[src/rtl/cordic_post_if.sv]
// Streaming bus between the CORDIC iteration core and the post-processing stage.
// The slave modport is the post-processor; the master modport is whatever feeds it.
interface cordic_post_if #(
    parameter int unsigned DW = 16,
    parameter int unsigned AW = 16
);
    logic          din_vsync;
    logic          din_hsync;
    logic [DW-1:0] din_mag;
    logic [AW-1:0] din_ang;
    logic [2:0]    din_info;

    logic          dout_vsync;
    logic          dout_hsync;
    logic [DW-1:0] dout_mag;
    logic [AW-1:0] dout_ang;

    modport slave (
        input  din_vsync, din_hsync, din_mag, din_ang, din_info,
        output dout_vsync, dout_hsync, dout_mag, dout_ang
    );

    modport master (
        output din_vsync, din_hsync, din_mag, din_ang, din_info,
        input  dout_vsync, dout_hsync, dout_mag, dout_ang
    );
endinterface

[src/rtl/cordic_post.sv]
// CORDIC post-processing: two-stage pipeline that applies gain compensation to the
// magnitude and unfolds the first-octant angle back to the full circle.
module cordic_post #(
    parameter int unsigned DW = 16,
    parameter int unsigned AW = 16,
    parameter int unsigned FB = 6
) (
    input  logic          clk,
    input  logic          rst_n,
    cordic_post_if.slave  bus
);
    localparam int unsigned MW = DW + 1;

    localparam logic [AW-1:0] A45  = AW'(45  << FB);
    localparam logic [AW-1:0] A90  = AW'(90  << FB);
    localparam logic [AW-1:0] A180 = AW'(180 << FB);
    localparam logic [AW-1:0] A360 = AW'(360 << FB);

    logic          vs1_q;
    logic          hs1_q;
    logic [AW-1:0] ang1_q, ang1_d;
    logic [DW-1:0] mag1_q, mag1_d;
    logic [1:0]    info1_q;

    logic [AW-1:0] angc_c;
    logic [MW-1:0] mag_sum_c;
    logic [AW-1:0] ang_unf_c;

    // Stage 1: clamp to the first octant, undo the x/y swap, and scale by ~1/1.6468.
    always_comb begin
        angc_c    = (bus.din_ang > A45) ? A45 : bus.din_ang;
        ang1_d    = bus.din_info[0] ? (A90 - angc_c) : angc_c;
        mag_sum_c = MW'(bus.din_mag >> 1) + MW'(bus.din_mag >> 3)
                  - MW'(bus.din_mag >> 6) - MW'(bus.din_mag >> 9);
        mag1_d    = DW'(mag_sum_c);
    end

    // Stage 2: quadrant unfold from the source-vector signs {x neg, y neg}.
    always_comb begin
        ang_unf_c = ang1_q;
        unique case (info1_q)
            2'b00: ang_unf_c = ang1_q;
            2'b10: ang_unf_c = A180 - ang1_q;
            2'b11: ang_unf_c = A180 + ang1_q;
            2'b01: ang_unf_c = (ang1_q == '0) ? '0 : (A360 - ang1_q);
            default: ang_unf_c = ang1_q;
        endcase
    end

    // Sync delay chains run freely; data stages follow the delayed line-valid.
    always_ff @(posedge clk or negedge rst_n) begin
        if (!rst_n) begin
            vs1_q          <= 1'b0;
            hs1_q          <= 1'b0;
            ang1_q         <= '0;
            mag1_q         <= '0;
            info1_q        <= '0;
            bus.dout_vsync <= 1'b0;
            bus.dout_hsync <= 1'b0;
            bus.dout_mag   <= '0;
            bus.dout_ang   <= '0;
        end else begin
            vs1_q          <= bus.din_vsync;
            hs1_q          <= bus.din_hsync;
            bus.dout_vsync <= vs1_q;
            bus.dout_hsync <= hs1_q;
            if (bus.din_hsync) begin
                ang1_q  <= ang1_d;
                mag1_q  <= mag1_d;
                info1_q <= bus.din_info[2:1];
            end
            if (hs1_q) begin
                bus.dout_ang <= ang_unf_c;
                bus.dout_mag <= mag1_q;
            end else begin
                bus.dout_ang <= '0;
                bus.dout_mag <= '0;
            end
        end
    end
endmodule

[src/flat_wrapper.sv]
// flat-port wrapper written by rule: the top's interface ports become plain ports
module cordic_post_flat 
#(
    parameter int unsigned DW = 16,
    parameter int unsigned AW = 16,
    parameter int unsigned FB = 6
)
  (clk, rst_n, bus_din_vsync, bus_din_hsync, bus_din_mag, bus_din_ang, bus_din_info, bus_dout_vsync, bus_dout_hsync, bus_dout_mag, bus_dout_ang);
  cordic_post_if #(.DW(DW), .AW(AW)) bus_i ();
  input  logic clk;
  input  logic rst_n;
  input wire logic [$bits(bus_i.din_vsync)-1:0] bus_din_vsync;
  input wire logic [$bits(bus_i.din_hsync)-1:0] bus_din_hsync;
  input wire logic [$bits(bus_i.din_mag)-1:0] bus_din_mag;
  input wire logic [$bits(bus_i.din_ang)-1:0] bus_din_ang;
  input wire logic [$bits(bus_i.din_info)-1:0] bus_din_info;
  output wire logic [$bits(bus_i.dout_vsync)-1:0] bus_dout_vsync;
  output wire logic [$bits(bus_i.dout_hsync)-1:0] bus_dout_hsync;
  output wire logic [$bits(bus_i.dout_mag)-1:0] bus_dout_mag;
  output wire logic [$bits(bus_i.dout_ang)-1:0] bus_dout_ang;
  assign bus_i.din_vsync = bus_din_vsync;
  assign bus_i.din_hsync = bus_din_hsync;
  assign bus_i.din_mag = bus_din_mag;
  assign bus_i.din_ang = bus_din_ang;
  assign bus_i.din_info = bus_din_info;
  assign bus_dout_vsync = bus_i.dout_vsync;
  assign bus_dout_hsync = bus_i.dout_hsync;
  assign bus_dout_mag = bus_i.dout_mag;
  assign bus_dout_ang = bus_i.dout_ang;
  cordic_post #(.DW(DW), .AW(AW), .FB(FB)) u_core (.clk(clk), .rst_n(rst_n), .bus(bus_i));
endmodule
[config.mk]
export PLATFORM = asap7
export DESIGN_NAME = cordic_post_flat
export DESIGN_NICKNAME = d
export VERILOG_FILES = /design/src/rtl/cordic_post_if.sv /design/src/rtl/cordic_post.sv /design/src/flat_wrapper.sv
export SDC_FILE = /design/constraint.sdc
export NUM_CORES = 1
export LEC_CHECK = 0
export ABC_CLOCK_PERIOD_IN_PS = 720
export BUFFER_PORTS_ARGS = -buffer_cell BUFx3_ASAP7_75t_R
export CORE_MARGIN = 1.5
export CORE_UTILIZATION = 45
export CORNER = BC
export DETAILED_ROUTE_END_ITERATION = 12
export PLACE_DENSITY = 0.66
export SETUP_SLACK_MARGIN = 2.0
export SYNTH_ARGS = -nofsm -noshare
export SYNTH_HDL_FRONTEND = slang
export SYNTH_SLANG_ARGS = --single-unit
[constraint.sdc]
# times in ps, capacitances in fF
create_clock -name clk -period 720 [get_ports clk]
set_clock_uncertainty 10 [all_clocks]
set_input_delay 36 -clock clk [delete_from_list [all_inputs] [get_ports clk]]
set_output_delay 36 -clock clk [all_outputs]
set_load 0.5 [all_outputs]
==> results of run 1 <==
-- final timing paths --
check,startpoint,to,slack [ps],depth (start not counted)
max in group asynchronous,rst_n,u_core.bus.dout_mag[2],650,2
max reg2reg,u_core.info1_q[0],u_core.bus.dout_ang[5],452,6
min,bus_din_info[1],u_core.info1_q[0],3,3
min in group asynchronous,rst_n,u_core.bus.dout_vsync,6,2
min reg2reg,u_core.vs1_q,u_core.bus.dout_vsync,22,1
max,bus_din_mag[14],u_core.mag1_q[14],389,11
-- state kept, by name (all words and copies together) (netlist names) --
name / flops
u_core.bus.dout_vsync: 1
u_core.bus.dout_mag: 16
u_core.bus.dout_hsync: 1
u_core.hs1_q: 1
u_core.bus.dout_ang: 16
u_core.info1_q: 2
u_core.ang1_q: 13
u_core.mag1_q: 16
u_core.vs1_q: 1
-- critical path, stage by stage --
cell and delay, ps:
BUFx3 20, INVx1 23, FAx1 21, INVx1 15
FAx1 77, XOR2x2 43, AND4x1 29, AND5x1 31
AND3x1 25, NOR3x1 15, AOI221x1 12
-- layer usage --
layer,up-vias,track usage [%],share of wire (%),wire [um]
M1,2021,-,-,-
M2,2910,15.8,42,571
M3,244,11.7,46,627
M4,38,2.08,8.1,110
M5,0,2.01,3.0,40
M6,0,0,0,0
M7,-,0,0,0
-- synth_stat cells, types with 2 or more instances --
cell type / instances
OA31x2: 3
AO221x1: 2
AOI211x1: 7
AOI21x1: 11
OR3x4: 2
AO31x2: 3
MAJx2: 11
AND2x2: 33
AOI221x1: 4
OR4x1: 10
NOR2x1: 35
AND5x1: 4
OAI21x1: 17
BUFx4: 2
XNOR2x2: 23
AND4x1: 12
BUFx4f: 2
OR2x2: 16
AND3x1: 17
OA211x2: 7
AO21x1: 40
OA21x2: 21
OR3x1: 19
NAND2x1: 29
INVx1: 86
DFFASRHQNx1: 67
AO211x2: 2
BUFx6f: 2
OR5x1: 4
FAx1: 18
AO32x1: 2
XOR2x2: 18
BUFx2: 26
-- power by group through the flow --
stage                     logic, mW  registers, mW  clock network [mW]
after floorplan               0.199          0.162                   0
after global placement        0.232          0.168                   0
after detailed placement      0.234          0.169                   0
after CTS                     0.235          0.166               0.117
after global routing          0.246          0.167               0.121
final                         0.234          0.166               0.115
-- cell usage in the layout, fill, tap and decap left out, types with 2 or more instances in the layout --
master       Yosys  routed
AO21x1          40      40
AND4x1          12      12
AND2x2          33      33
OR2x2           16      16
OR4x1           10      10
AOI21x1         11      11
NAND2x1         29      29
AO31x2           3       3
NOR2x1          35      35
BUFx8            0       3
OA21x2          21      21
OR3x4            2       2
OR5x1            4       4
XOR2x2          18      18
XNOR2x2         23      23
DFFASRHQNx1     67      67
MAJx2           11      11
BUFx2           26       8
BUFx3            1      71
TIEHIx1          1      67
OA211x2          7       7
AO221x1          2       2
OA31x2           3       3
BUFx12           0       2
AOI221x1         4       4
INVx1           86      86
AOI211x1         7       7
OR3x1           19      19
AND5x1           4       4
AO32x1           2       2
BUFx4            2       9
FAx1            18      18
AO211x2          2       2
OAI21x1         17      17
AND3x1          17      17
-- metrics by stage --
stage	total power [mW]	setup slack, ps	cell area, sq um
4_1_cts	0.518	389	87.2
5_1_grt	0.535	379	87.4
6_report	0.515	389	87.4
2_1_floorplan	0.361	363	78.6
3_5_place_dp	0.403	339	84.9
3_3_place_gp	0.400	340	84.9
-- logic make-up after synthesis --
logic type	count (synthesis)	synth area share [%]
and+or+nand+nor	183	22.1
AOI/OAI and AO/OA	126	19.9
buffers and inverters	120	8.62
DFF	67	33.5
xor gates and xnor gates	42	8.91
adders and majority gates	29	6.76
other	2	0.115
-- area by class of cell --
class / instances / area, sq um
Fill cell: 867 / 77.1
Multi-Input combinational cell: 380 / 43.7
Sequential cell: 67 / 25.4
Timing Repair Buffer: 78 / 6.72
Inverter: 87 / 3.82
Tie cell: 68 / 2.97
Tap cell: 94 / 2.74
Clock buffer: 15 / 1.98
==> reports/metrics.yaml, run 1 <==
status: "finished, final reports clean"
clock_latency_ps: 47
path_clk_slew_ps: 15
cts_root_buf: "BUFx4"
powerDensity_mw_per_mm2: 5900
worstHoldPathType: "primary input to flop"
fp.dieW_um: 16.0
synthDistinctLibCells: 47
async_reset_ff_share_pct: 100
grt_max_degree: 68
ios: 73
finalSetupViolCount: 0
p_sw_uw: 175
critPathLaunchType: "primary input"
routed_via_density: 6.61
grt_use_total_pct: 6.44
first_global_vias: 4707
grt_first_pass_wirelength_um: 2230
final_cells: 789
drc: 0
maxSlewViolCount: 0
synth-seq-area-share_pct: 33.5
portBuffers: 71
min_period_over_period_pct: 46.0
intPower_uw: 340
yosys_most_used_dff: "DFFASRHQNx1"
cts_tree: "built"
synth_area_per_cell_sq_um: 0.133
drive_gt1_share_pct: 34.2
cts_sinks: 67
synth_largest_area_cell: "DFFASRHQNx1"
cp_max_fo: 14
cts_setup_buffers: 0
maxCapViolCount: 0
cts_resized: 0
rsz0062_at_grt: "false"
syn_inst: 569
area_growth_pct: 15.3
synth-seq-cells: 67
htreeDepth: 3
required_ps: 740
numCtsBuffers: 9
combPwrFrac_pct: 45.5
gp_congestion: 0.523
whs_ps: 3.38
wirelength_um: 1350
final-hold-violation-count: 0
post_drt_wl_per_cell_um: 1.71
core_area_sq_um: 164
dp_hpwl_um: 1060
swShare_pct: 34.0
start_util_pct: 46.1
grt_overflow: 0
dr.first_iter.drc_count: 90
fmax_mhz: 3020
yosys.area.top_type_share_pct: 33.5
netlist_top_cells_area: "DFFASRHQNx1, INVx1, XNOR2x2, FAx1, AO21x1"
postRouteAntennaNets: 0
nets: 748
p_leak_nw: 47.7
worstMarginPinSlew_ps: 247
die-area_sq_um: 255
yosys_warnings: 1
drt-pass1-iter-count: 2
fin_util_pct: 53.1
diodes: 0
rows: 47
die_h_um: 16.0
power.share.clock_pct: 22.3
hold_buffers: 5
max_slew_margin_pct: 22.7
cp-end-kind: "flop"
seq_power_share_pct: 32.2
dp_cells: 767
period_minus_slack_ps: 331
setup_tns_ps: 0
synth_area_sq_um: 75.7
dr_total_vias: 5213
ir_drop_uv: 1390
critPathArrivalTime_ps: 351
clockBufferDepth: 2
worstSetupPathType: "primary input to flop"
Power figures use the tool's default switching activity.
==> run 2: changes to the inputs <==
ABC_CLOCK_PERIOD_IN_PS = 315   (was 720)
clock period = 315 ps   (was 720 ps; I/O delays follow)
==> run 2 against run 1 <==
  * Final area is 5.0% higher
  * Sequential power is 120% higher
  * Flip-flop and latch count stayed put
  * Hold slack worse by 2.0 ps
  * Sequential share of layout area is 1.4 points lower
  * Power is 130% higher
  * Die area stayed put
  * Combinational power is 150% higher
  * Largest power group unchanged
==> reports/metrics.yaml, run 2 (synthesized netlist as in run 1, its figures left out) <==
min_period_over_period_pct: 92.8
final_cells: 844  # +7.0%
grt_overflow: 0  # unchanged
grt_first_pass_wirelength_um: 2410  # +7.7%
whs_ps: 1.34  # -2.05 ps
worstSetupPathType: "primary input to flop"
m4_length_um: 87  # -21%
swShare_pct: 34.9  # +0.90 points
cp_max_fo: 3  # -11
dpl-instance-area_sq_um: 87.5  # +3.1%
diodes: 0  # unchanged
worstMarginPinSlew_ps: 165  # -82.1 ps
intPower_uw: 781  # +130%
area_growth_pct: 21.1
drt-pass1-iter-count: 3  # +1
wl_m2_um: 596  # +4.4%
wirelength_um: 1420  # +5.2%
p_leak_nw: 50.8  # +6.5%
startpoint: "bus_din_mag[1]"
regToRegEndpoint: "u_core.bus.dout_ang[12]"
p_sw_uw: 419  # +140%
r2r_slack_ps: 82  # -370 ps
powerDensity_mw_per_mm2: 13100  # +120%
path_clk_slew_ps: 16  # about the same
worst_path_most_repeated_cell: "FAx1"
cp-end-kind: "flop"
die-area_sq_um: 255  # unchanged
dp_hpwl_um: 1120  # +5.7%
worst-path-buf-inv: 2  # -1
cts_setup_buffers: 0  # unchanged
drc: 0  # unchanged
setup_tns_ps: 0  # unchanged
portBuffers: 71  # unchanged
rsz0062_at_grt: "false"
cp_slowest_stage_delay_ps: 64  # -13 ps
htreeDepth: 3  # unchanged
start_util_pct: 46.1  # unchanged
path_cells: "BUFx3, INVx2, FAx1, FAx1, OR2x2, FAx1, MAJx2, AO221x1, AO31x2, XOR2x2, OA21x2"
ir_drop_uv: 3340  # +140%
cts_sinks: 67  # unchanged
critPathLaunchType: "primary input"
numCtsBuffers: 9  # unchanged
finalSetupViolCount: 0  # unchanged
status: "finished, final reports clean"
dp_cells: 796  # +3.8%
cts_resized: 0  # unchanged
combPwrFrac_pct: 48.0  # +2.5 points
ios: 73  # unchanged
maxSlewViolCount: 0  # unchanged
first_global_vias: 4991  # +6.0%
fin_area_sq_um: 91.7  # +5.0%
gp_congestion: 0.520  # -0.46%
cts_root_buf: "BUFx4"
reg2reg_depth: 6  # unchanged
clockBufferDepth: 2  # unchanged
final_common_cell: "BUFx3"
dr_wl_m3_um: 688  # +9.7%
post_drt_wl_per_cell_um: 1.68  # -1.7%
nets: 802  # +7.2%
die_h_um: 16.0  # unchanged
clock_latency_ps: 47  # about the same
maxCapViolCount: 0  # unchanged
slowest_stage: "FAx1"
final-hold-violation-count: 0  # unchanged
core_area_sq_um: 164  # unchanged
top_regs: "u_core.bus.dout_ang: 16 flops, u_core.bus.dout_mag: 16 flops, u_core.mag1_q: 16 flops"
power.share.clock_pct: 20.9  # -1.4 points
fmax_mhz: 3420
dr_total_vias: 5385  # +3.3%
routed_via_density: 6.38  # -3.4%
period_minus_slack_ps: 292
r2r-start: "u_core.ang1_q[1]"
postRouteAntennaNets: 0  # unchanged
rows: 47  # unchanged
max_slew_margin_pct: 48.4  # +26 points
dr.first_iter.drc_count: 82  # -8.9%
worstHoldPathType: "primary input to async pin"
crit_family: "adder cells"
layout_common_cells: "BUFx3, INVx1, DFFASRHQNx1, TIEHIx1, AO21x1"
grt_use_total_pct: 6.90  # +0.46 points
grt_max_degree: 53  # -22%
seq_power_share_pct: 31.1  # -1.1 points
critPathArrivalTime_ps: 314  # -37 ps
cts_tree: "built"
fin_util_pct: 55.8  # +2.6 points
fp.dieW_um: 16.0  # unchanged
drive_gt1_share_pct: 39.5  # +5.2 points
required_ps: 337  # -403 ps
[run 2: worst max-delay path by stage]
stage          depth (start not counted)  slack, ps           endpoint
2_1_floorplan                          9          3  u_core.mag1_q[14]
4_1_cts                               11         25   u_core.mag1_q[8]
5_1_grt                               11         17   u_core.mag1_q[8]
3_3_place_gp                          11        -18   u_core.mag1_q[8]
3_5_place_dp                          11        -23   u_core.mag1_q[8]
6_report                              11         23   u_core.mag1_q[8]
[run 2: metrics by stage]
stage | setup slack (ps) | power [mW]
finish | 22.7 | 1.20
global route | 17.3 | 1.24
CTS | 24.7 | 1.21
detailed placement | -23.1 | 0.948
global placement | -18.4 | 0.942
floorplan | 3.35 | 0.825
[run 2: metal layers]
metal	part of all wire, %	up-vias	global-route usage (%)
M2	42	2967	16.2
M3	48	236	13.5
M4	6.1	51	1.78
M5	3.3	0	2.18
M7	0	-	0
M1	-	2131	-
M6	0	0	0
[run 2: layout make-up]
cell class / instances / area, sq um
Clock inverter: 3 / 0.219
Inverter: 87 / 3.88
Sequential cell: 67 / 25.4
Timing Repair Buffer: 132 / 11.1
Tie cell: 68 / 2.97
Clock buffer: 13 / 1.68
Tap cell: 94 / 2.74
Multi-Input combinational cell: 380 / 43.7
Fill cell: 915 / 72.8
[run 2: tightest hold or removal path: stages]
cell   delay [ps]
BUFx2          10
BUFx2          11
BUFx2          11
BUFx3          30
[run 2: repair_timing]
item                       4_1_cts  5_1_grt
setup endpoints to repair        0        0
hold endpoints to repair        83        2
hold buffers                    31        1
[run 2: power by group through the flow]
stage | Combinational, mW | Sequential [mW] | Clock (mW)
2_1_floorplan | 0.455 | 0.370 | 0
3_3_place_gp | 0.563 | 0.379 | 0
3_5_place_dp | 0.568 | 0.380 | 0
4_1_cts | 0.578 | 0.374 | 0.256
5_1_grt | 0.602 | 0.377 | 0.265
6_report | 0.575 | 0.373 | 0.251
==> run 3: changes to the inputs <==
CTS_BUF_LIST = BUFx4_ASAP7_75t_R   (was unset)
==> run 3 against run 2 <==
  * Register-to-register slack is essentially flat
  * Largest cell class unchanged
  * Maximum frequency grew 0.10%
  * Cell count is the same
  * Highest routed layer unchanged
  * Sequential power is essentially flat
  * Critical path type unchanged
  * Hold slack lost 0.23 ps
  * Core utilization shrank 0.32 points
  * Combinational power is essentially flat
==> reports/metrics.yaml, run 3 (synthesized netlist as in run 1, its figures left out) <==
status: "finished, final reports clean"
slowest_stage: "FAx1"
start_util_pct: 46.1  # unchanged
die_h_um: 16.0  # unchanged
htreeDepth: 3  # unchanged
postRouteAntennaNets: 0  # unchanged
rsz0062_at_grt: "false"
path_cells: "BUFx3, INVx2, FAx1, FAx1, OR2x2, FAx1, MAJx2, AO221x1, AO31x2, XOR2x2, OA21x2"
dr.first_iter.drc_count: 83  # +1.2%
ios: 73  # unchanged
worstHoldPathType: "primary input to async pin"
drive_gt1_share_pct: 39.5  # unchanged
finalPower_mw: 1.14  # -4.7%
critPathArrivalTime_ps: 314  # about the same
dp_cells: 796  # unchanged
startpoint: "bus_din_mag[1]"
grt_first_pass_wirelength_um: 2400  # -0.42%
r2r-start: "u_core.info1_q[0]"
required_ps: 337  # about the same
grt_max_degree: 53  # unchanged
maxSlewViolCount: 0  # unchanged
worstMarginPinSlew_ps: 167  # +1.50 ps
layout_common_cells: "BUFx3, INVx1, DFFASRHQNx1, TIEHIx1, AO21x1"
final-hold-violation-count: 0  # unchanged
p_leak_nw: 50.2  # -1.1%
clock_latency_ps: 47  # about the same
nets: 802  # unchanged
gp_congestion: 0.520  # unchanged
diodes: 0  # unchanged
final_common_cell: "BUFx3"
wirelength_um: 1420  # -0.14%
period_minus_slack_ps: 292  # -0.304 ps
r2r_slack_ps: 83  # about the same
cts_resized: 0  # unchanged
fp.dieW_um: 16.0  # unchanged
critPathLaunchType: "primary input"
worstSetupPathType: "primary input to flop"
numCtsBuffers: 9  # unchanged
grt_overflow: 0  # unchanged
post_drt_wl_per_cell_um: 1.68  # -0.14%
drc: 0  # unchanged
cts_root_buf: "BUFx4"
fin_util_pct: 55.4  # -0.32 points
fmax_mhz: 3420  # +0.10%
routed_via_density: 6.40  # +0.30%
final_cells: 844  # unchanged
cts_sinks: 67  # unchanged
min_period_over_period_pct: 92.7  # -0.096 points
area_growth_pct: 20.4
cts_setup_buffers: 0  # unchanged
cp-end-kind: "flop"
clockBufferDepth: 2  # unchanged
max_slew_margin_pct: 47.9  # -0.47 points
finalSetupViolCount: 0  # unchanged
whs_ps: 1.10  # -0.232 ps
dp_hpwl_um: 1120  # unchanged
rows: 47  # unchanged
cts_tree: "built"
worst_path_most_repeated_cell: "FAx1"
path_clk_slew_ps: 17  # about the same
grt_use_total_pct: 6.86  # -0.032 points
maxCapViolCount: 0  # unchanged
die-area_sq_um: 255  # unchanged
dr_total_vias: 5401  # +0.30%
top_regs: "u_core.bus.dout_ang: 16 flops, u_core.bus.dout_mag: 16 flops, u_core.mag1_q: 16 flops"
core_area_sq_um: 164  # unchanged
drt-pass1-iter-count: 3  # unchanged
ir_drop_uv: 3280  # -1.6%
cp_slowest_stage_delay_ps: 64  # about the same
first_global_vias: 4992  # +0.020%
cp_max_fo: 3  # unchanged
powerDensity_mw_per_mm2: 12500  # -4.1%
portBuffers: 71  # unchanged
-- run 3: cell count changes in the layout (fill, tap and decap cells not counted), sizes merged --
| cell | delta |
|---|---|
| INV | +4 |
| BUF | -4 |
-- run 3: path summary, 6_finish.rpt --
kind	to	cells past startpoint
setup / recovery	u_core.mag1_q[8]	11
hold / removal	u_core.bus.dout_ang[4]	4
setup reg to reg	u_core.bus.dout_ang[6]	7
hold reg to reg	u_core.bus.dout_vsync	1
max in group asynchronous	u_core.ang1_q[9]	5
min in group clk	u_core.ang1_q[5]	5
-- run 3: report_power, final --
group          internal, mW  switching (mW)  leakage, nW  total (mW)
logic                 0.314           0.262         41.7       0.576
registers             0.331          0.0423         7.55       0.373
clock network        0.0769           0.118        0.962       0.195
total                 0.722           0.422         50.2        1.14
-- run 3: per-layer routing --
layer	vias up	routed length, um	GRT usage (%)
M1	2131	-	-
M2	2972	590	16.1
M3	246	687	13.3
M4	52	91	1.81
M5	0	49	2.26
M6	0	0	0
M7	-	0	0
-- run 3: layout make-up --
type	instances	area (sq um)
clock inverters	7	0.452
well taps	94	2.74
fillers	921	73.3
clock buffers	9	0.919
inverters	87	3.88
flip-flops and latches	67	25.4
repair buffers	132	11.1
multi-input cells	380	43.7
tie cells	68	2.97
-- run 3: what timing repair did --
action	in CTS	in global routing
endpoints found under the hold margin	83	2
setup endpoints to repair	0	0
hold buffers	31	1
-- run 3: stage by stage --
step	setup WS [ps]	instance area, sq um	TNS, ps
5_1_grt	17.3	91.2	0
3_5_place_dp	-23.1	87.5	-83.1
4_1_cts	24.7	91.1	0
2_1_floorplan	3.35	78.7	0
6_report	23.0	91.2	0
3_3_place_gp	-18.4	87.5	-55.6
-- run 3: worst max-delay path, delay by kind of cell --
| kind | cells | cell delay (ps) |
|---|---|---|
| XOR/XNOR | 1 | 25 |
| adder cells (fa/ha/maj) | 4 | 170 |
| AND/OR/NAND/NOR | 1 | 24 |
| AO/OA/AOI/OAI | 3 | 60 |
| buffers and inverters | 2 | 17 |
